This design was run with a modified .lib file in place of the original IHP SG13G2 PDK's. Gate delays, capacitances and power were changed (see the excerpt below), so these are not the results of the original IHP SG13G2. The PDK's .lef, .gds and wire RC files are unchanged.

$ cat src/rtl/imem_loader_if.sv
// Bus bundles for the boot loader: host byte stream in, instruction-memory write port out.
interface byte_stream_if;
    logic [7:0] rx_data;
    logic       rx_valid;
    logic       rx_ready;

    modport master (output rx_data, output rx_valid, input  rx_ready);
    modport slave  (input  rx_data, input  rx_valid, output rx_ready);
endinterface

interface imem_wr_if #(
    parameter int ADDR_WIDTH = 5
);
    logic                  mem_we;
    logic [ADDR_WIDTH-1:0] mem_addr;
    logic [31:0]           mem_wdata;

    modport master (output mem_we, output mem_addr, output mem_wdata);
    modport slave  (input  mem_we, input  mem_addr, input  mem_wdata);
endinterface

$ cat src/rtl/imem_loader.sv
// Boot-time instruction loader: parses a count/payload/checksum byte frame, writes 32-bit
// words into instruction memory, and keeps the core in reset until the image verifies.
module imem_loader #(
    parameter int ADDR_WIDTH = 5
) (
    input  logic                clk,
    input  logic                sys_rst,
    input  logic                start,
    byte_stream_if.slave        rx,
    imem_wr_if.master           mem,
    output logic                cpu_hold,
    output logic                done,
    output logic                err,
    output logic [ADDR_WIDTH:0] words_loaded
);

    localparam logic [2:0] S_IDLE    = 3'd0;
    localparam logic [2:0] S_COUNT   = 3'd1;
    localparam logic [2:0] S_PAYLOAD = 3'd2;
    localparam logic [2:0] S_WRITE   = 3'd3;
    localparam logic [2:0] S_CHECK   = 3'd4;
    localparam logic [2:0] S_DONE    = 3'd5;
    localparam logic [2:0] S_ERROR   = 3'd6;

    localparam logic [8:0]          CAPACITY = 9'(2 ** ADDR_WIDTH);
    localparam logic [ADDR_WIDTH:0] ONE      = {{ADDR_WIDTH{1'b0}}, 1'b1};

    logic [2:0]          state_q, state_d;
    logic [7:0]          xor_q, xor_d;
    logic [1:0]          idx_q, idx_d;
    logic [31:0]         asm_q, asm_d;
    logic [ADDR_WIDTH:0] n_q, n_d;
    logic [ADDR_WIDTH:0] words_q, words_d;
    logic                xfer;

    assign rx.rx_ready = (state_q == S_COUNT) || (state_q == S_PAYLOAD) || (state_q == S_CHECK);
    assign xfer        = rx.rx_valid && rx.rx_ready;

    always_comb begin
        state_d = state_q;
        xor_d   = xor_q;
        idx_d   = idx_q;
        asm_d   = asm_q;
        n_d     = n_q;
        words_d = words_q;
        case (state_q)
            S_IDLE, S_DONE, S_ERROR: begin
                if (start) begin
                    state_d = S_COUNT;
                    xor_d   = 8'd0;
                    idx_d   = 2'd0;
                    words_d = '0;
                end
            end
            S_COUNT: begin
                if (xfer) begin
                    // A legal count never exceeds 2^ADDR_WIDTH, so ADDR_WIDTH+1 bits hold it.
                    n_d   = rx.rx_data[ADDR_WIDTH:0];
                    xor_d = rx.rx_data;
                    if (rx.rx_data == 8'd0 || {1'b0, rx.rx_data} > CAPACITY) begin
                        state_d = S_ERROR;
                    end else begin
                        state_d = S_PAYLOAD;
                    end
                end
            end
            S_PAYLOAD: begin
                if (xfer) begin
                    asm_d = {asm_q[23:0], rx.rx_data};
                    xor_d = xor_q ^ rx.rx_data;
                    idx_d = idx_q + 2'd1;
                    if (idx_q == 2'd3) begin
                        state_d = S_WRITE;
                    end
                end
            end
            S_WRITE: begin
                words_d = words_q + ONE;
                state_d = (words_d == n_q) ? S_CHECK : S_PAYLOAD;
            end
            S_CHECK: begin
                if (xfer) begin
                    state_d = (rx.rx_data == xor_q) ? S_DONE : S_ERROR;
                end
            end
            default: state_d = S_IDLE;
        endcase
    end

    always_ff @(posedge clk) begin
        if (sys_rst) begin
            state_q <= S_IDLE;
            xor_q   <= 8'd0;
            idx_q   <= 2'd0;
            asm_q   <= 32'd0;
            n_q     <= '0;
            words_q <= '0;
        end else begin
            state_q <= state_d;
            xor_q   <= xor_d;
            idx_q   <= idx_d;
            asm_q   <= asm_d;
            n_q     <= n_d;
            words_q <= words_d;
        end
    end

    // Status outputs decode straight from the registered state, so they change on the deciding edge.
    assign mem.mem_we    = (state_q == S_WRITE);
    assign mem.mem_addr  = words_q[ADDR_WIDTH-1:0];
    assign mem.mem_wdata = asm_q;
    assign done          = (state_q == S_DONE);
    assign err           = (state_q == S_ERROR);
    assign cpu_hold      = (state_q != S_DONE);
    assign words_loaded  = words_q;

endmodule

$ cat src/flat_wrapper.sv
// flat-port wrapper written by rule: the top's interface ports become plain ports
module imem_loader_flat 
#(
    parameter int ADDR_WIDTH = 5
)
  (clk, sys_rst, start, cpu_hold, done, err, words_loaded, rx_rx_data, rx_rx_valid, rx_rx_ready, mem_mem_we, mem_mem_addr, mem_mem_wdata);
  byte_stream_if rx_i ();
  imem_wr_if #(.ADDR_WIDTH(ADDR_WIDTH)) mem_i ();
  input  logic clk;
  input  logic sys_rst;
  input  logic start;
  output logic cpu_hold;
  output logic done;
  output logic err;
  output logic [ADDR_WIDTH:0] words_loaded;
  input wire logic [$bits(rx_i.rx_data)-1:0] rx_rx_data;
  input wire logic [$bits(rx_i.rx_valid)-1:0] rx_rx_valid;
  output wire logic [$bits(rx_i.rx_ready)-1:0] rx_rx_ready;
  output wire logic [$bits(mem_i.mem_we)-1:0] mem_mem_we;
  output wire logic [$bits(mem_i.mem_addr)-1:0] mem_mem_addr;
  output wire logic [$bits(mem_i.mem_wdata)-1:0] mem_mem_wdata;
  assign rx_i.rx_data = rx_rx_data;
  assign rx_i.rx_valid = rx_rx_valid;
  assign rx_rx_ready = rx_i.rx_ready;
  assign mem_mem_we = mem_i.mem_we;
  assign mem_mem_addr = mem_i.mem_addr;
  assign mem_mem_wdata = mem_i.mem_wdata;
  imem_loader #(.ADDR_WIDTH(ADDR_WIDTH)) u_core (.clk(clk), .sys_rst(sys_rst), .start(start), .rx(rx_i), .mem(mem_i), .cpu_hold(cpu_hold), .done(done), .err(err), .words_loaded(words_loaded));
endmodule
$ cat config.mk
export PLATFORM = ihp-sg13g2
export DESIGN_NAME = imem_loader_flat
export DESIGN_NICKNAME = d
export VERILOG_FILES = /design/src/rtl/imem_loader_if.sv /design/src/rtl/imem_loader.sv /design/src/flat_wrapper.sv
export SDC_FILE = /design/constraint.sdc
export NUM_CORES = 1
export LEC_CHECK = 0
export ABC_AREA = 1
export ABC_CLOCK_PERIOD_IN_PS = 3600
export BUFFER_PORTS_ARGS = -buffer_cell sg13g2_buf_2
export CORE_AREA = 35 35 162 165
export CTS_CLUSTER_SIZE = 8
export DETAILED_ROUTE_END_ITERATION = 8
export DIE_AREA = 0 0 197 200
export LIB_FILES = /design/modified/sg13g2_stdcell_typ_1p20V_25C.lib
export PLACE_DENSITY_LB_ADDON = 0.05
export SYNTH_ARGS = -nofsm -noshare
export SYNTH_HDL_FRONTEND = slang
export SYNTH_SLANG_ARGS = --single-unit
$ cat constraint.sdc
create_clock -name clk -period 3.6 [get_ports clk]
set_clock_uncertainty 0.15 [all_clocks]
set_input_delay 0.72 -clock clk [delete_from_list [all_inputs] [get_ports clk]]
set_output_delay 0.72 -clock clk [all_outputs]
set_load 0.01 [all_outputs]
$ cat ihp-sg13g2_excerpts/config.mk
# Excerpt of ihp-sg13g2/config.mk
# A value set with ?= is a default, which the design's own settings replace.
export DONT_USE_CELLS += \
sg13g2_lgcp_1 \
sg13g2_sighold \
sg13g2_slgcp_1 \
sg13g2_dfrbp_2
export IO_PLACER_V ?= Metal2
export IO_PLACER_H ?= Metal3
export CORE_MARGIN ?= 17.5
export PLACE_DENSITY ?= 0.65
export MIN_ROUTING_LAYER    ?= Metal2
export MAX_ROUTING_LAYER    ?= Metal5
$ cat ihp-sg13g2_excerpts/tech.lef
# Excerpt of ihp-sg13g2/lef/sg13g2_tech.lef
LAYER Metal2
  TYPE ROUTING ;
  DIRECTION VERTICAL ;
  PITCH 0.48 ;
  WIDTH 0.20 ;
END Metal2
LAYER Metal3
  TYPE ROUTING ;
  DIRECTION HORIZONTAL ;
  PITCH 0.42 ;
  WIDTH 0.20 ;
END Metal3
LAYER Metal4
  TYPE ROUTING ;
  DIRECTION VERTICAL ;
  PITCH 0.48 ;
  WIDTH 0.20 ;
END Metal4
LAYER Metal5
  TYPE ROUTING ;
  DIRECTION HORIZONTAL ;
  PITCH 0.42 ;
  WIDTH 0.20 ;
END Metal5
# Excerpt of ihp-sg13g2/lef/sg13g2_stdcell.lef
SITE CoreSite
  CLASS CORE ;
  SIZE 0.48 BY 3.78 ;
END CoreSite
$ cat ihp-sg13g2_excerpts/setRC.tcl
# Excerpt of ihp-sg13g2/setRC.tcl
# Resistance in kohm and capacitance in pF, per um of wire. Final timing uses extracted values instead.
set_layer_rc -layer Metal2 -resistance 2.53519E-03 -capacitance 1.69121E-04
set_layer_rc -layer Metal3 -resistance 1.54329E-03 -capacitance 1.82832E-04
set_layer_rc -layer Metal4 -resistance 6.31424E-04 -capacitance 1.66454E-04
set_layer_rc -layer Metal5 -resistance 6.84051E-04 -capacitance 8.57431E-05
set_wire_rc -signal -resistance 2.07259E-03 -capacitance 1.73072E-04
set_wire_rc -clock -resistance 2.48603E-03 -capacitance 1.44812E-04
$ cat ihp-sg13g2_excerpts/modified/cells.lib
/* modified .lib (not the original values) */
/* An excerpt, not the whole library; the values are the modified ones that the flow read. It holds,
   for a selection of cell families, the type with the most total area after synthesis of the first
   run. It also covers part of the worst setup path after layout of the first run. Delay tables are
   given for some arcs of that path, cut to the rows and columns near its slews and loads. Further
   tables are examples, with their first few index points only. Everything else is left out. */
/* /design/modified/sg13g2_stdcell_typ_1p20V_25C.lib (modified) */
library (sg13g2_stdcell_typ_1p20V_25C) {
  delay_model : table_lookup;
  capacitive_load_unit (1,pf);
  leakage_power_unit : "1pW";
  time_unit : "1ns";
  voltage_unit : "1V";
  nom_voltage : 1.2;
  power_lut_template (POWER_7x7ds1) {
    variable_1 : input_transition_time;
    variable_2 : total_output_net_capacitance;
  }
  lu_table_template (TIMING_DELAY_7x7ds1) {
    variable_1 : input_net_transition;
    variable_2 : total_output_net_capacitance;
  }
  power_lut_template (passive_POWER_7x1ds1) {
    variable_1 : input_transition_time;
  }
  cell (sg13g2_a21oi_1) {
    area : 9.072;
    cell_leakage_power : 146.531;
    pin (Y) {
      direction : "output";
      function : "!((A1*A2)+B1)";
      timing () {
        related_pin : "A1";
        timing_sense : negative_unate;
        timing_type : combinational;
        cell_rise (TIMING_DELAY_7x7ds1) {
          index_1 ("0.0186, 0.0966, 0.174");
          index_2 ("0.001, 0.0234, 0.039");
          values ( \
            "0.0511321, 0.194786, 0.292922", \
            "0.0791861, 0.230167, 0.328765", \
            "0.0945429, 0.259913, 0.359765" \
          );
        }
      }
      internal_power () {
        related_pin : "B1";
        rise_power (POWER_7x7ds1) {
          index_1 ("0.0186, 0.0966");
          index_2 ("0.001, 0.0234, 0.039");
          values ( \
            "0.00191816, 0.00230087, 0.00226557", \
            "0.00186732, 0.00208801, 0.00212909" \
          );
        }
      }
    }
    pin (A1) {
      direction : "input";
      capacitance : 0.00241114;
    }
    pin (A2) {
      direction : "input";
      capacitance : 0.00243959;
    }
    pin (B1) {
      direction : "input";
      capacitance : 0.00230263;
    }
  }
  cell (sg13g2_buf_2) {
    area : 9.072;
    pin (X) {
      direction : "output";
      function : "A";
      timing () {
        related_pin : "A";
        timing_sense : positive_unate;
        timing_type : combinational;
        cell_rise (TIMING_DELAY_7x7ds1) {
          index_1 ("0.0186, 0.0966");
          index_2 ("0.001, 0.0468");
          values ( \
            "0.105969, 0.238522", \
            "0.176731, 0.311326" \
          );
        }
      }
    }
    pin (A) {
      direction : "input";
      capacitance : 0.00238353;
    }
  }
  cell (sg13g2_buf_8) {
    area : 23.5872;
    cell_leakage_power : 671.909;
    pin (X) {
      direction : "output";
      function : "A";
    }
    pin (A) {
      direction : "input";
      capacitance : 0.00779486;
    }
  }
  cell (sg13g2_dfrbpq_1) {
    area : 48.9888;
    cell_leakage_power : 592.199;
    pin (Q) {
      direction : "output";
      function : "IQ";
      timing () {
        related_pin : "CLK";
        timing_sense : non_unate;
        timing_type : rising_edge;
        cell_rise (TIMING_DELAY_7x7ds1) {
          index_1 ("0.0186, 0.0966");
          index_2 ("0.001, 0.0234, 0.039");
          values ( \
            "0.165691, 0.234849, 0.280764", \
            "0.205516, 0.275284, 0.321322" \
          );
        }
      }
    }
    pin (CLK) {
      direction : "input";
      capacitance : 0.00304665;
      internal_power () {
        rise_power (passive_POWER_7x1ds1) {
          index_1 ("0.0186, 0.0966");
          values ( \
            "0.00662808, 0.0063963" \
          );
        }
      }
    }
    pin (D) {
      direction : "input";
      capacitance : 0.00156158;
    }
    pin (RESET_B) {
      direction : "input";
      capacitance : 0.00559533;
    }
    ff (IQ,IQN) {
      clear : "RESET_B'";
      clocked_on : "CLK";
      next_state : "D";
    }
  }
  cell (sg13g2_inv_1) {
    area : 5.4432;
    cell_leakage_power : 87.5744;
    pin (Y) {
      direction : "output";
      function : "!(A)";
      timing () {
        related_pin : "A";
        timing_sense : negative_unate;
        timing_type : combinational;
        cell_fall (TIMING_DELAY_7x7ds1) {
          index_1 ("0.0186, 0.0966, 0.174, 0.3294");
          index_2 ("0.001, 0.0234");
          values ( \
            "0.0238606, 0.0865778", \
            "0.047621, 0.14142", \
            "0.0604882, 0.182274", \
            "0.0767617, 0.243408" \
          );
        }
      }
    }
    pin (A) {
      direction : "input";
      capacitance : 0.00275275;
    }
  }
  cell (sg13g2_inv_2) {
    area : 7.2576;
    pin (Y) {
      direction : "output";
      function : "!(A)";
      timing () {
        related_pin : "A";
        timing_sense : negative_unate;
        timing_type : combinational;
        cell_fall (TIMING_DELAY_7x7ds1) {
          index_1 ("0.0966, 0.174, 0.3294");
          index_2 ("0.001, 0.0468");
          values ( \
            "0.0410617, 0.140699", \
            "0.0515546, 0.181428", \
            "0.0647194, 0.242251" \
          );
        }
      }
    }
    pin (A) {
      direction : "input";
      capacitance : 0.00544788;
    }
  }
  cell (sg13g2_nand2_1) {
    area : 7.2576;
    cell_leakage_power : 66.6214;
    pin (Y) {
      direction : "output";
      function : "!(A*B)";
      timing () {
        related_pin : "B";
        timing_sense : negative_unate;
        timing_type : combinational;
        cell_rise (TIMING_DELAY_7x7ds1) {
          index_1 ("0.0186, 0.0966");
          index_2 ("0.001, 0.0234");
          values ( \
            "0.0272735, 0.0929441", \
            "0.0538037, 0.137477" \
          );
        }
      }
      internal_power () {
        related_pin : "B";
        rise_power (POWER_7x7ds1) {
          index_1 ("0.0186, 0.0966, 0.174");
          index_2 ("0.001, 0.0234");
          values ( \
            "0.0015537, 0.00167122", \
            "0.00143219, 0.00156279", \
            "0.00152486, 0.00151367" \
          );
        }
      }
    }
    pin (A) {
      direction : "input";
      capacitance : 0.00271277;
    }
    pin (B) {
      direction : "input";
      capacitance : 0.00279943;
    }
  }
  cell (sg13g2_nor2_1) {
    area : 7.2576;
    cell_leakage_power : 91.2159;
    pin (Y) {
      direction : "output";
      function : "!(A+B)";
    }
    pin (A) {
      direction : "input";
      capacitance : 0.00264539;
    }
    pin (B) {
      direction : "input";
      capacitance : 0.00253958;
    }
  }
  cell (sg13g2_nor2_2) {
    area : 10.8864;
    pin (Y) {
      direction : "output";
      function : "!(A+B)";
      timing () {
        related_pin : "B";
        timing_sense : negative_unate;
        timing_type : combinational;
        cell_rise (TIMING_DELAY_7x7ds1) {
          index_1 ("0.0186, 0.0966");
          index_2 ("0.001, 0.0234, 0.039");
          values ( \
            "0.0434853, 0.139044, 0.202965", \
            "0.0722189, 0.186539, 0.251895" \
          );
        }
      }
    }
    pin (A) {
      direction : "input";
      capacitance : 0.00504889;
    }
    pin (B) {
      direction : "input";
      capacitance : 0.00487576;
    }
  }
  cell (sg13g2_o21ai_1) {
    area : 9.072;
    cell_leakage_power : 168.431;
    pin (Y) {
      direction : "output";
      function : "!((A1+A2)*B1)";
      timing () {
        related_pin : "A1";
        timing_sense : negative_unate;
        timing_type : combinational;
        cell_rise (TIMING_DELAY_7x7ds1) {
          index_1 ("0.0186, 0.0966, 0.174");
          index_2 ("0.001, 0.0234");
          values ( \
            "0.125662, 0.420419", \
            "0.179255, 0.48134", \
            "0.214102, 0.533478" \
          );
        }
      }
    }
    pin (A1) {
      direction : "input";
      capacitance : 0.00289953;
    }
    pin (A2) {
      direction : "input";
      capacitance : 0.00287292;
    }
    pin (B1) {
      direction : "input";
      capacitance : 0.00276028;
    }
  }
  cell (sg13g2_tiehi) {
    area : 7.2576;
    cell_leakage_power : 68.518;
    pin (L_HI) {
      direction : "output";
      function : "1";
    }
  }
  cell (sg13g2_xnor2_1) {
    area : 14.5152;
    cell_leakage_power : 264.883;
    pin (Y) {
      direction : "output";
      function : "!(A^B)";
      timing () {
        related_pin : "A";
        timing_sense : non_unate;
        timing_type : combinational;
        cell_rise (TIMING_DELAY_7x7ds1) {
          index_1 ("0.0186, 0.0966");
          index_2 ("0.001, 0.0234");
          values ( \
            "0.0995449, 0.341139", \
            "0.149946, 0.400007" \
          );
        }
      }
    }
    pin (A) {
      direction : "input";
      capacitance : 0.00528448;
    }
    pin (B) {
      direction : "input";
      capacitance : 0.00478301;
    }
  }
}
The following results are with the modified .lib, not the original.
Word-level counts from Yosys, hierarchy flattened
Cells that the tools add are included.
{"block": "op_classes", "add_sub_neg": 2, "mul": 0, "n_lt_le_gt_ge": 1, "bitwise": 1, "eq_ne": 15, "muxes": 18, "n_shift": 0, "n_reduce_logical": 16, "div": 0}
{"cell": "8-bit 2-to-1 mux", "count": 3}
{"cell": "8-bit case mux with 3 select lines", "count": 1}
{"cell": "3-bit 2-to-1 mux", "count": 7}
{"cell": "3-bit case mux with 5 select lines", "count": 1}
{"cell": "6-bit case mux with 2 select lines", "count": 1}
{"cell": "3-bit equality test, second input constant", "count": 3}
{"cell": "8-bit equality test", "count": 1}
{"cell": "8-bit by 6-bit > comparator with 1-bit output, second input constant", "count": 1}
{"cell": "8-bit zero test", "count": 1}
{"cell": "8-bit bitwise XOR", "count": 1}
{"cell": "6-bit by 1-bit adder with 6-bit output, second input constant", "count": 1}
{"cell": "3-bit by 2-bit equality test with 1-bit output, second input constant", "count": 2}
{"cell": "6-bit equality test", "count": 1}
{"cell": "2-bit 2-to-1 mux", "count": 3}
{"cell": "6-bit 2-to-1 mux", "count": 1}
{"cell": "2-bit by 1-bit != test with 1-bit output, second input constant", "count": 3}
{"cell": "2-bit AND reduction", "count": 3}
{"cell": "5-bit AND reduction", "count": 1}
{"cell": "2-bit != test, second input constant", "count": 2}
{"cell": "2-bit case mux with 2 select lines", "count": 1}
{"cell": "4-bit AND reduction", "count": 1}
{"cell": "2-bit nonzero test", "count": 2}
{"cell": "3-bit by 1-bit equality test with 1-bit output, second input constant", "count": 1}
{"cell": "3-bit zero test", "count": 1}
{"cell": "8 further kinds", "count": 10}
{"block": "word_totals", "wordCells": 59, "input_bits": 12, "latchBits": 0, "out_inout_bits": 48, "n_memories": 0, "romBits": 0, "regBits": 57, "mem_bits_rw": 0}

Longest topological paths before layout
Gate-level depths: netlist of the first run.
{"block": "depth", "ltp_word": 6, "mapped_depth": 11, "mapped_depth_nobuf": 11}

Worst setup path after synthesis of the first run
Ideal clock, no wire load.
{"block": "synth_path", "path_kind": "input-to-reg", "startpoint": "in sys_rst", "endpoint": "reg u_core.asm_q[10] (netlist: u_core.mem.mem_wdata[10])", "path_buffers": 2, "path_slack_ns": 1.787, "t_arrival_ns": 1.526, "t_required_ns": 3.313, "setup_ns": 0.137, "cell_stages": 5, "cell_sequence": "buf_1 -> inv_1 -> buf_1 -> o21ai_1 -> a21oi_1"}
{"item": "from (decl)", "line_no": "flat_wrapper.sv:10", "source": "input logic sys_rst;"}
{"item": "to (signal assigned)", "line_no": "imem_loader.sv:102", "source": "asm_q <= asm_d;"}
{"item": "to (decl)", "line_no": "imem_loader.sv:31", "source": "logic [31:0] asm_q, asm_d;"}

Worst setup path in the final report of the first run
{"block": "layout_path", "startpoint": "reg u_core.state_q[1]", "endpoint": "out rx_rx_ready"}
{"block": "layout_between", "elab_chain_cells": 3, "word_cells_on_any_way": 5, "cone_classes": "3 x eq/ne; 2 x reduce/logical"}
{"item": "from (decl)", "line_no": "imem_loader.sv:28", "source": "logic [2:0] state_q, state_d;"}
{"item": "from (signal assigned)", "line_no": "imem_loader.sv:99", "source": "state_q <= state_d;"}
{"item": "3-bit by 1-bit equality test with 1-bit output / 3-bit by 2-bit equality test with 1-bit output (equally long branches)", "line_no": "imem_loader.sv:36", "source": "assign rx.rx_ready = (state_q == S_COUNT) || (state_q == S_PAYLOAD) || (state_q == S_CHECK);"}
{"item": "1-bit logical OR", "line_no": "imem_loader.sv:36"}
{"item": "1-bit logical OR *", "line_no": "imem_loader.sv:36"}
{"item": "to (decl)", "line_no": "flat_wrapper.sv:18", "source": "output wire logic [$bits(rx_i.rx_ready)-1:0] rx_rx_ready;"}
Every way passes the cells marked *; elsewhere a longest branch is shown, timed or not.

Cells and area after synthesis of the first run, for the excerpt's cell types
{"cell_type": "dfrbpq_1", "count": 57, "total_area_um2": 2792.4}
{"cell_type": "a21oi_1", "count": 62, "total_area_um2": 562.5}
{"cell_type": "nand2_1", "count": 61, "total_area_um2": 442.7}
{"cell_type": "o21ai_1", "count": 48, "total_area_um2": 435.5}
{"cell_type": "inv_1", "count": 58, "total_area_um2": 315.7}
{"cell_type": "buf_8", "count": 4, "total_area_um2": 94.3}
{"cell_type": "xnor2_1", "count": 6, "total_area_um2": 87.1}
{"cell_type": "buf_2", "count": 6, "total_area_um2": 54.4}
{"cell_type": "nor2_1", "count": 7, "total_area_um2": 50.8}
{"cell_type": "nor2_2", "count": 3, "total_area_um2": 32.7}
{"cell_type": "inv_2", "count": 1, "total_area_um2": 7.3}
{"cell_type": "tiehi", "count": 1, "total_area_um2": 7.3}
{"cell_type": "other types (11)", "count": 64, "total_area_um2": 607.8}
{"cell_type": "all cells", "count": 378, "total_area_um2": 5490.4}

Worst setup path after layout of the first run, arc by arc
Loads are pin plus wire capacitance. Wire resistance can move a delay away from a plain table lookup.
{"block": "layout_path_start", "path_kind": "reg-to-output", "launch_clock_arrival_ns": 0.6630}
{"cell_type": "dfrbpq_1", "arc": "CLK->Q", "edges": "rise->rise", "input_wire_delay_ns": 0.0000, "input_transition_ns": 0.0732, "load_pF": 0.0283, "arc_delay_ns": 0.2775, "out_arrival_ns": 0.9405}
{"cell_type": "inv_2", "arc": "A->Y", "edges": "rise->fall", "input_wire_delay_ns": 0.0003, "input_transition_ns": 0.1277, "load_pF": 0.0092, "arc_delay_ns": 0.0654, "out_arrival_ns": 1.0062}
{"cell_type": "nor2_2", "arc": "B->Y", "edges": "fall->rise", "input_wire_delay_ns": 0.0001, "input_transition_ns": 0.0442, "load_pF": 0.0073, "arc_delay_ns": 0.0816, "out_arrival_ns": 1.0878}
{"cell_type": "inv_1", "arc": "A->Y", "edges": "rise->fall", "input_wire_delay_ns": 0.0001, "input_transition_ns": 0.0731, "load_pF": 0.0088, "arc_delay_ns": 0.0700, "out_arrival_ns": 1.1578}
{"cell_type": "nor2_2", "arc": "B->Y", "edges": "fall->rise", "input_wire_delay_ns": 0.0001, "input_transition_ns": 0.0508, "load_pF": 0.0190, "arc_delay_ns": 0.1383, "out_arrival_ns": 1.2962}
{"cell_type": "inv_1", "arc": "A->Y", "edges": "rise->fall", "input_wire_delay_ns": 0.0002, "input_transition_ns": 0.1363, "load_pF": 0.0134, "arc_delay_ns": 0.1142, "out_arrival_ns": 1.4106}
{"cell_type": "nand2_1", "arc": "B->Y", "edges": "fall->rise", "input_wire_delay_ns": 0.0001, "input_transition_ns": 0.0848, "load_pF": 0.0112, "arc_delay_ns": 0.0865, "out_arrival_ns": 1.4972}
{"cell_type": "buf_2", "arc": "A->X", "edges": "rise->rise", "input_wire_delay_ns": 0.0002, "input_transition_ns": 0.0693, "load_pF": 0.0134, "arc_delay_ns": 0.1880, "out_arrival_ns": 1.6854}
{"block": "layout_capture", "t_arrival_ns": 1.6856, "t_required_ns": 2.7300, "path_slack_ns": 1.0444}

The following results are with the modified .lib, not the original.
==> results of run 1 <==
[state kept, by name, summed over array words and instances (netlist names)]
name                  flops
u_core.xor_q              8
u_core.words_loaded       6
u_core.n_q                6
u_core.idx_q              2
u_core.mem.mem_wdata     32
u_core.state_q            3
[per-stage QoR]
stage	cells	setup WS, ns	area [µm²]	util [%]
finish	528	1.04	6920	43.8
global route	528	0.875	6920	43.8
global placement	504	1.31	6430	40.7
floorplan	434	1.79	5900	-
detailed placement	504	1.24	6430	40.7
CTS	528	1.02	6920	43.8
[cells in the mapped netlist]
cell / instances / area share, %
a21oi_1: 62 / 10
nand2_1: 61 / 8.1
inv_1: 58 / 5.8
dfrbpq_1: 57 / 51
o21ai_1: 48 / 7.9
nand3_1: 25 / 4.1
nand2b_1: 12 / 2.0
buf_1: 10 / 1.3
nor2_1: 7 / 0.93
buf_2: 6 / 0.99
xnor2_1: 6 / 1.6
buf_8: 4 / 1.7
nand2_2: 4 / 0.79
nand4_1: 4 / 0.79
nor2_2: 3 / 0.59
nand3b_1: 2 / 0.46
nor3_1: 2 / 0.33
nor3_2: 2 / 0.59
a21o_1: 1 / 0.23
buf_4: 1 / 0.26
inv_2: 1 / 0.13
nor2b_1: 1 / 0.17
tiehi: 1 / 0.13
[tightest hold or removal path, delay by kind of cell, from the launching register on]
family	cells	cell delay (ns)
DFF	1	0.21
AOI/OAI and AO/OA	1	0.05
buffers and inverters	1	0.04
[final cells by class]
class	count	area, µm²	area share, %
clock buffers	24	494	7.13
inverters	59	323	4.67
tie cells	57	414	5.98
multi-input cells	240	2130	30.8
repair buffers	91	767	11.1
flip-flops and latches	57	2790	40.3
[power by group]
group	internal [mW]	switching [mW]
Clock	0.274	0.197
Combinational	0.122	0.263
Sequential	0.612	0.0548
[cell families (layout without fill, tap and decap cells)]
group                  Yosys count  count (layout)  share of synthesized area, %
flip-flops                      57              57                          50.9
other                            1              57                         0.132
AO/OA/AOI/OAI                  111             111                          18.4
buffers and inverters           80             174                          10.2
AND/OR/NAND/NOR                123             123                          18.8
XOR/XNOR                         6               6                          1.59
[worst paths after layout]
| check | from | endpoint | slack [ns] | depth (start not counted) |
|---|---|---|---|---|
| hold reg to reg | u_core.mem.mem_wdata[28]$_SDFFE_PP0P_ | u_core.mem.mem_wdata[28]$_SDFFE_PP0P_ | 0.17 | 2 |
| setup / recovery | u_core.state_q[1]$_SDFFE_PP0P_ | rx_rx_ready | 1.04 | 7 |
| hold / removal | u_core.mem.mem_wdata[28]$_SDFFE_PP0P_ | u_core.mem.mem_wdata[28]$_SDFFE_PP0P_ | 0.17 | 2 |
| setup reg to reg | u_core.state_q[1]$_SDFFE_PP0P_ | u_core.mem.mem_wdata[9]$_SDFFE_PP0P_ | 1.58 | 9 |
[layout by cell type (no fill, tap or decap)]
| master | count |
|---|---|
| a21oi_1 | 62 |
| nand2_1 | 61 |
| buf_2 | 59 |
| inv_1 | 58 |
| dfrbpq_1 | 57 |
| tiehi | 57 |
| o21ai_1 | 48 |
| buf_1 | 32 |
| nand3_1 | 25 |
| buf_8 | 16 |
| nand2b_1 | 12 |
| buf_4 | 8 |
| nor2_1 | 7 |
| xnor2_1 | 6 |
| nand2_2 | 4 |
| nand4_1 | 4 |
| nor2_2 | 3 |
| nor3_1 | 2 |
| nor3_2 | 2 |
| nand3b_1 | 2 |
| inv_2 | 1 |
| nor2b_1 | 1 |
| a21o_1 | 1 |
[per-layer routing]
layer | up-vias | routed length, µm | share of wire (%)
Metal5 | - | 0 | 0
Metal4 | 0 | 92 | 0.76
Metal3 | 22 | 5730 | 47
Metal2 | 1136 | 6280 | 52
Metal1 | 1508 | - | -
==> run_summary.xml, run 1 <==
<?xml version="1.0" encoding="UTF-8"?>
<metrics>
  <group name="run_status">
    <metric name="run_status" unit="">finished, violations left</metric>
    <metric name="violations" unit="">max-fanout violations</metric>
  </group>
  <group name="critical_path">
    <metric name="cpLargestDelayFamily" unit="">buffers and inverters</metric>
    <metric name="critical_path_class" unit="">flop to primary output</metric>
    <metric name="maximum_net_fanout_on_the_critical_path" unit="">6</metric>
    <metric name="critPathArrivalTime" unit="ns">1.69</metric>
    <metric name="max_stage_delay" unit="ns">0.28</metric>
    <metric name="timing.critical_path.buf_inv" unit="">4</metric>
    <metric name="crit_path_top_delay_cell" unit="">dfrbpq_1</metric>
    <metric name="endpoint_kind" unit="">primary output</metric>
    <metric name="setup.worst_path.start_class" unit="">flop</metric>
    <metric name="critical_path_required" unit="ns">2.73</metric>
    <metric name="worstPathCellList" unit="">inv_2 &gt; nor2_2 &gt; inv_1 &gt; nor2_2 &gt; inv_1 &gt; nand2_1 &gt; buf_2</metric>
  </group>
  <group name="clock_tree">
    <metric name="ctsResizeCount" unit="">0</metric>
    <metric name="cts_post_setup_buffers_inserted" unit="">0</metric>
    <metric name="insertion_delay" unit="ns">0.66</metric>
    <metric name="number_of_buffers_inserted_during_clock_tree_synthesis" unit="">17</metric>
    <metric name="tritoncts_num_sinks" unit="">57</metric>
    <metric name="clockRootBuffer" unit="">buf_4</metric>
    <metric name="postCtsHoldBufs" unit="">0</metric>
    <metric name="htree_levels" unit="">4</metric>
    <metric name="tritoncts" unit="">done</metric>
    <metric name="clkSlewWorstSetupHoldPaths" unit="ns">0.07</metric>
    <metric name="clockBufferDepth" unit="">2</metric>
  </group>
  <group name="timing">
    <metric name="hold_viol" unit="">0</metric>
    <metric name="timing.final.crit_period" unit="ns">2.56</metric>
    <metric name="fmax" unit="MHz">391</metric>
    <metric name="report.final.slew_viol_count" unit="">0</metric>
    <metric name="pins_over_their_fanout_limit" unit="">1</metric>
    <metric name="endpoints_failing_setup" unit="">0</metric>
    <metric name="hold_ws" unit="ns">0.174</metric>
    <metric name="final_min_period_over_clock_period" unit="%">71.0</metric>
    <metric name="max_slew.worst_pin.slew" unit="ns">0.420</metric>
    <metric name="finalSetupTns" unit="ns">0</metric>
    <metric name="grt_setup_unrepaired" unit="">false</metric>
    <metric name="timing.slew.headroom" unit="%">83.3</metric>
  </group>
  <group name="routing">
    <metric name="route.antenna.remaining_nets" unit="">0</metric>
    <metric name="drt-pass1-iter-count" unit="">4</metric>
    <metric name="post_drt_wl_per_cell" unit="µm">22.9</metric>
    <metric name="routed_wl" unit="µm">12100</metric>
    <metric name="post-route-drc-count" unit="">0</metric>
    <metric name="initialDrtViolationCount" unit="">145</metric>
    <metric name="post_drt_via_cell_ratio" unit="">5.05</metric>
    <metric name="via_count" unit="">2666</metric>
  </group>
  <group name="yosys">
    <metric name="synth_sequential_area_ratio" unit="%">50.9</metric>
    <metric name="synth_seq_cells" unit="">57</metric>
    <metric name="syn-cell-area" unit="mm²">0.00549</metric>
    <metric name="synthesis.area_per_instance" unit="µm²">14.5</metric>
    <metric name="post_synth_inst_count" unit="">378</metric>
    <metric name="netlist-cell-type-count" unit="">23</metric>
    <metric name="yosysWarningCount" unit="">1</metric>
  </group>
  <group name="grt">
    <metric name="grt_busiest_layer" unit="">Metal2</metric>
    <metric name="globalRoutemetal2Util" unit="%">9.87</metric>
    <metric name="grt_remaining_overflow" unit="">0</metric>
    <metric name="globalRoutemetal4Util" unit="%">0</metric>
    <metric name="globalRoutemetal3Util" unit="%">7.53</metric>
    <metric name="grt_max_degree" unit="">17</metric>
    <metric name="first_global_vias" unit="">2898</metric>
    <metric name="antenna_found_initial" unit="">0</metric>
    <metric name="grtUsageTotal" unit="%">4.29</metric>
    <metric name="grt_first_pass_wirelength" unit="µm">19000</metric>
  </group>
  <group name="pwr">
    <metric name="cellPowerDensity" unit="mW/mm²">220</metric>
    <metric name="power.ir.vdd_worst" unit="mV">5.08</metric>
    <metric name="power.leakage" unit="nW">672</metric>
    <metric name="finalPower" unit="mW">1.52</metric>
  </group>
  <group name="die">
    <metric name="die_footprint" unit="mm²">0.0394</metric>
    <metric name="num_rows" unit="">33</metric>
    <metric name="die_w" unit="µm">197</metric>
    <metric name="taps" unit="">0</metric>
    <metric name="die_height" unit="µm">200</metric>
    <metric name="design.portCount" unit="">60</metric>
    <metric name="design.core.area" unit="mm²">0.0158</metric>
    <metric name="initial_utilization" unit="%">34.7</metric>
  </group>
  <group name="cells_and_area">
    <metric name="antenna_cells_inserted" unit="">0</metric>
    <metric name="fillers" unit="">1034</metric>
    <metric name="post_route_cells_drive_above_1_share" unit="%">17.6</metric>
    <metric name="flow.area_growth_from_synthesis" unit="%">26.1</metric>
    <metric name="fin_nets" unit="">535</metric>
  </group>
  <group name="placed_design">
    <metric name="io_buffers" unit="">59</metric>
    <metric name="routabilityCongestion" unit="">0.490</metric>
    <metric name="post-dp-hpwl" unit="µm">9640</metric>
  </group>
  <group name="worst_hold_path">
    <metric name="timing.hold.worst.class" unit="">flop to flop</metric>
  </group>
  <group name="run">
    <metric name="timing.max_cap.violations" unit="">0</metric>
  </group>
</metrics>
(Power assumes the default switching activity.)
==> inputs of run 2 (changes only) <==
ABC_AREA = 0   (was 1)
ABC_CLOCK_PERIOD_IN_PS = 2500   (was 3600)
clock period = 2.5 ns   (was 3.6 ns; I/O delays follow)
The following results are with the modified .lib, not the original.
==> run_summary.xml, run 2 <==
<?xml version="1.0" encoding="UTF-8"?>
<metrics>
  <group name="clock_tree">
    <metric name="tritoncts_num_sinks" unit="">57</metric>
    <metric name="clkSlewWorstSetupHoldPaths" unit="ns">0.07</metric>
    <metric name="clockRootBuffer" unit="">buf_4</metric>
    <metric name="insertion_delay" unit="ns">0.66</metric>
    <metric name="clockBufferDepth" unit="">2</metric>
    <metric name="tritoncts" unit="">done</metric>
    <metric name="number_of_buffers_inserted_during_clock_tree_synthesis" unit="">17</metric>
    <metric name="htree_levels" unit="">4</metric>
  </group>
  <group name="routing">
    <metric name="dr_wl_metal4" unit="µm">225</metric>
    <metric name="post-route-drc-count" unit="">0</metric>
    <metric name="metal3RoutedLength" unit="µm">5500</metric>
    <metric name="routed_wl" unit="µm">12800</metric>
    <metric name="drt-pass1-iter-count" unit="">4</metric>
    <metric name="wl_on_metal2" unit="µm">7080</metric>
    <metric name="post_drt_wl_per_cell" unit="µm">24.4</metric>
    <metric name="initialDrtViolationCount" unit="">142</metric>
    <metric name="post_drt_via_cell_ratio" unit="">5.32</metric>
    <metric name="via_count" unit="">2795</metric>
    <metric name="route.antenna.remaining_nets" unit="">0</metric>
  </group>
  <group name="critical_path">
    <metric name="critPathArrivalTime" unit="ns">1.74</metric>
    <metric name="critical_path_class" unit="">flop to primary output</metric>
    <metric name="setup.worst_path.start_class" unit="">flop</metric>
    <metric name="depth_of_the_worst_register_to_register_path" unit="">7</metric>
    <metric name="critical_path_required" unit="ns">1.85</metric>
    <metric name="endpoint_kind" unit="">primary output</metric>
    <metric name="r2r_start" unit="">u_core.state_q[2]$_SDFFE_PP0P_</metric>
    <metric name="maximum_net_fanout_on_the_critical_path" unit="">5</metric>
    <metric name="endpoint_of_the_lowest_slack_register_to_register_path" unit="">u_core.xor_q[6]$_SDFFE_PP0P_</metric>
    <metric name="reg2reg_setup_slack" unit="ns">0.24</metric>
  </group>
  <group name="placed_design">
    <metric name="io_buffers" unit="">59</metric>
    <metric name="post-dp-hpwl" unit="µm">9980</metric>
    <metric name="post-place-cells" unit="">485</metric>
    <metric name="routabilityCongestion" unit="">0.491</metric>
    <metric name="detailed_place.area" unit="mm²">0.00656</metric>
  </group>
  <group name="yosys">
    <metric name="post_synth_inst_count" unit="">362</metric>
    <metric name="synth-main-ff-cell" unit="">dfrbpq_1</metric>
    <metric name="synth_sequential_area_ratio" unit="%">50.3</metric>
    <metric name="synthDominantAreaCellType" unit="">dfrbpq_1</metric>
    <metric name="synth_seq_cells" unit="">57</metric>
    <metric name="synthesis.area_per_instance" unit="µm²">15.3</metric>
    <metric name="netlist.area_leader.share" unit="%">50.3</metric>
    <metric name="synth_top_cells_by_count" unit="">nand2_1 (85), dfrbpq_1 (57), a21oi_1 (55), o21ai_1 (29), nor2_1 (20)</metric>
    <metric name="netlist-cell-type-count" unit="">34</metric>
    <metric name="syn-cell-area" unit="mm²">0.00555</metric>
    <metric name="yosysWarningCount" unit="">1</metric>
    <metric name="yosys.cell_count.top_type" unit="">nand2_1</metric>
    <metric name="synth.top_cells.by_area" unit="">dfrbpq_1 (50%), nand2_1 (11%), a21oi_1 (9.0%)</metric>
  </group>
  <group name="cells_and_area">
    <metric name="ff_latch_area" unit="mm²">0.00280</metric>
    <metric name="commonest_cells_after_routing_fill_and_taps_aside" unit="">nand2_1 (84), buf_2 (60), tiehi (57), a21oi_1 (55), dfrbpq_1 (55)</metric>
    <metric name="postLayoutCoreUtil" unit="%">46.4</metric>
    <metric name="multi_input_area" unit="mm²">0.00251</metric>
    <metric name="antenna_cells_inserted" unit="">0</metric>
    <metric name="final_area" unit="mm²">0.00734</metric>
    <metric name="fillers" unit="">969</metric>
    <metric name="flow.area_growth_from_synthesis" unit="%">32.2</metric>
    <metric name="post_route_cells_drive_above_1_share" unit="%">20.0</metric>
    <metric name="largest_register_ffs" unit="">32</metric>
    <metric name="final_common_cell" unit="">nand2_1</metric>
    <metric name="layout_cells_excl_fill" unit="">525</metric>
    <metric name="fin_nets" unit="">532</metric>
  </group>
  <group name="die">
    <metric name="design.portCount" unit="">60</metric>
    <metric name="die_w" unit="µm">197</metric>
    <metric name="num_rows" unit="">33</metric>
    <metric name="taps" unit="">0</metric>
    <metric name="initial_utilization" unit="%">35.1</metric>
    <metric name="design.core.area" unit="mm²">0.0158</metric>
    <metric name="die_height" unit="µm">200</metric>
    <metric name="die_footprint" unit="mm²">0.0394</metric>
  </group>
  <group name="grt">
    <metric name="grt_remaining_overflow" unit="">0</metric>
    <metric name="grt_first_pass_wirelength" unit="µm">19100</metric>
    <metric name="grtUsageTotal" unit="%">4.35</metric>
    <metric name="grt_max_degree" unit="">17</metric>
    <metric name="first_global_vias" unit="">2770</metric>
    <metric name="antenna_found_initial" unit="">0</metric>
  </group>
  <group name="pwr">
    <metric name="power.leakage" unit="nW">658</metric>
    <metric name="net-switching-power" unit="mW">0.482</metric>
    <metric name="cellPowerDensity" unit="mW/mm²">236</metric>
    <metric name="combPwrFrac" unit="%">15.2</metric>
    <metric name="pwr-share-clk" unit="%">39.6</metric>
    <metric name="power.share.switching" unit="%">27.9</metric>
    <metric name="power.ir.vdd_worst" unit="mV">6.11</metric>
    <metric name="finalPower" unit="mW">1.73</metric>
    <metric name="cellInternalPower" unit="mW">1.25</metric>
    <metric name="share_seq_of_total_power" unit="%">45.2</metric>
  </group>
  <group name="worst_hold_path">
    <metric name="hold_end" unit="">u_core.n_q[3]$_SDFFE_PP0P_</metric>
    <metric name="hold_path.startpoint" unit="">rx_rx_data[3]</metric>
    <metric name="timing.hold.worst.class" unit="">input pin to flop</metric>
    <metric name="cell_count_of_the_worst_hold_path" unit="">3</metric>
  </group>
  <group name="timing">
    <metric name="endpoints_failing_setup" unit="">0</metric>
    <metric name="hold_ws" unit="ns">0.0369</metric>
    <metric name="final_min_period_over_clock_period" unit="%">95.6</metric>
    <metric name="hold_viol" unit="">0</metric>
    <metric name="timing.final.crit_period" unit="ns">2.39</metric>
    <metric name="max_slew.worst_pin.slew" unit="ns">0.378</metric>
    <metric name="fmax" unit="MHz">418</metric>
    <metric name="grt_setup_unrepaired" unit="">true</metric>
    <metric name="timing.slew.headroom" unit="%">84.9</metric>
    <metric name="pins_over_their_fanout_limit" unit="">1</metric>
    <metric name="report.final.slew_viol_count" unit="">0</metric>
  </group>
  <group name="run">
    <metric name="timing.max_cap.violations" unit="">0</metric>
  </group>
  <group name="run_status">
    <metric name="violations" unit="">max-fanout violations</metric>
    <metric name="run_status" unit="">finished, violations left</metric>
  </group>
</metrics>
## run 2: changes by cell type after synthesis, moves of 5 or more
cell / previous run / this run
xnor2_1: 6 / 16
nand3_1: 25 / 10
a21o_1: 1 / 6
nand2b_1: 12 / 2
inv_1: 58 / 6
o21ai_1: 48 / 29
nor2_1: 7 / 20
and2_1: 0 / 10
nand2_1: 61 / 85
nor2b_1: 1 / 7
a21oi_1: 62 / 55
buf_1: 10 / 16
a22oi_1: 0 / 6
## run 2: cell type report
type                            count  area share [%]
Clock buffer                       24            6.73
Inverter                            7           0.544
Multi-Input combinational cell    272            34.2
Sequential cell                    57            38.1
Tie cell                           57            5.64
Timing Repair Buffer              108            14.8
## run 2: critical path, stage by stage, from the launching register on
cell and delay [ns]:
dfrbpq_2 0.26, buf_1 0.19, buf_1 0.20, and2_1 0.23, inv_1 0.05, buf_2 0.16
## run 2: repair_timing
item | 4_1_cts | 5_1_grt
pin swaps | 0 | 3
endpoints found under the setup margin | 2 | 3
hold endpoints to repair | 6 | 3
gates resized for setup | 9 | 7
setup buffers | 1 | 8
hold buffers | 4 | 3
## run 2: how the worst max path moves through the flow
| stage | from | endpoint | slack [ns] | cells past startpoint |
|---|---|---|---|---|
| floorplan | start | u_core.xor_q[0]$_SDFFE_PP0P_ | 0.58 | 6 |
| global placement | start | u_core.xor_q[7]$_SDFFE_PP0P_ | 0.19 | 6 |
| detailed placement | start | u_core.xor_q[6]$_SDFFE_PP0P_ | 0.14 | 6 |
| CTS | u_core.state_q[0]$_SDFFE_PP0P_ | rx_rx_ready | 0.01 | 4 |
| global route | u_core.state_q[2]$_SDFFE_PP0P_ | cpu_hold | -0.06 | 5 |
| finish | u_core.state_q[2]$_SDFFE_PP0P_ | cpu_hold | 0.11 | 5 |
## run 2: metrics by stage
stage | worst slack [ns] | TNS [ns]
2_1_floorplan | 0.579 | 0
3_3_place_gp | 0.190 | 0
3_5_place_dp | 0.141 | 0
4_1_cts | 0.0120 | 0
5_1_grt | -0.0601 | -0.143
6_report | 0.109 | 0
## run 2: cell families (layout without fill, tap and decap cells)
logic type      count (synthesis)  count (layout)  share of synthesized area, %
xor+xnor                       18              18                          4.71
flops                          57              57                          50.3
buf+inv                        32             139                          4.64
mux                             3               3                         0.981
other cells                     1              57                         0.131
simple gates                  154             154                          22.7
compound gates                 97              97                          16.5
## run 2: power groups by stage
stage / clock [mW] / sequential [mW] / combinational [mW]
6_report: 0.685 / 0.783 / 0.263
5_1_grt: 0.756 / 0.785 / 0.300
4_1_cts: 0.714 / 0.782 / 0.250
3_5_place_dp: 0 / 0.798 / 0.238
3_3_place_gp: 0 / 0.798 / 0.236
2_1_floorplan: 0 / 0.789 / 0.164
## run 2: layer usage
| metal | vias up | share of wire, % | track usage, % |
|---|---|---|---|
| Metal1 | 1530 | - | - |
| Metal2 | 1228 | 55 | 11.0 |
| Metal3 | 37 | 43 | 6.84 |
| Metal4 | 0 | 1.8 | 0 |
| Metal5 | - | 0 | 0 |
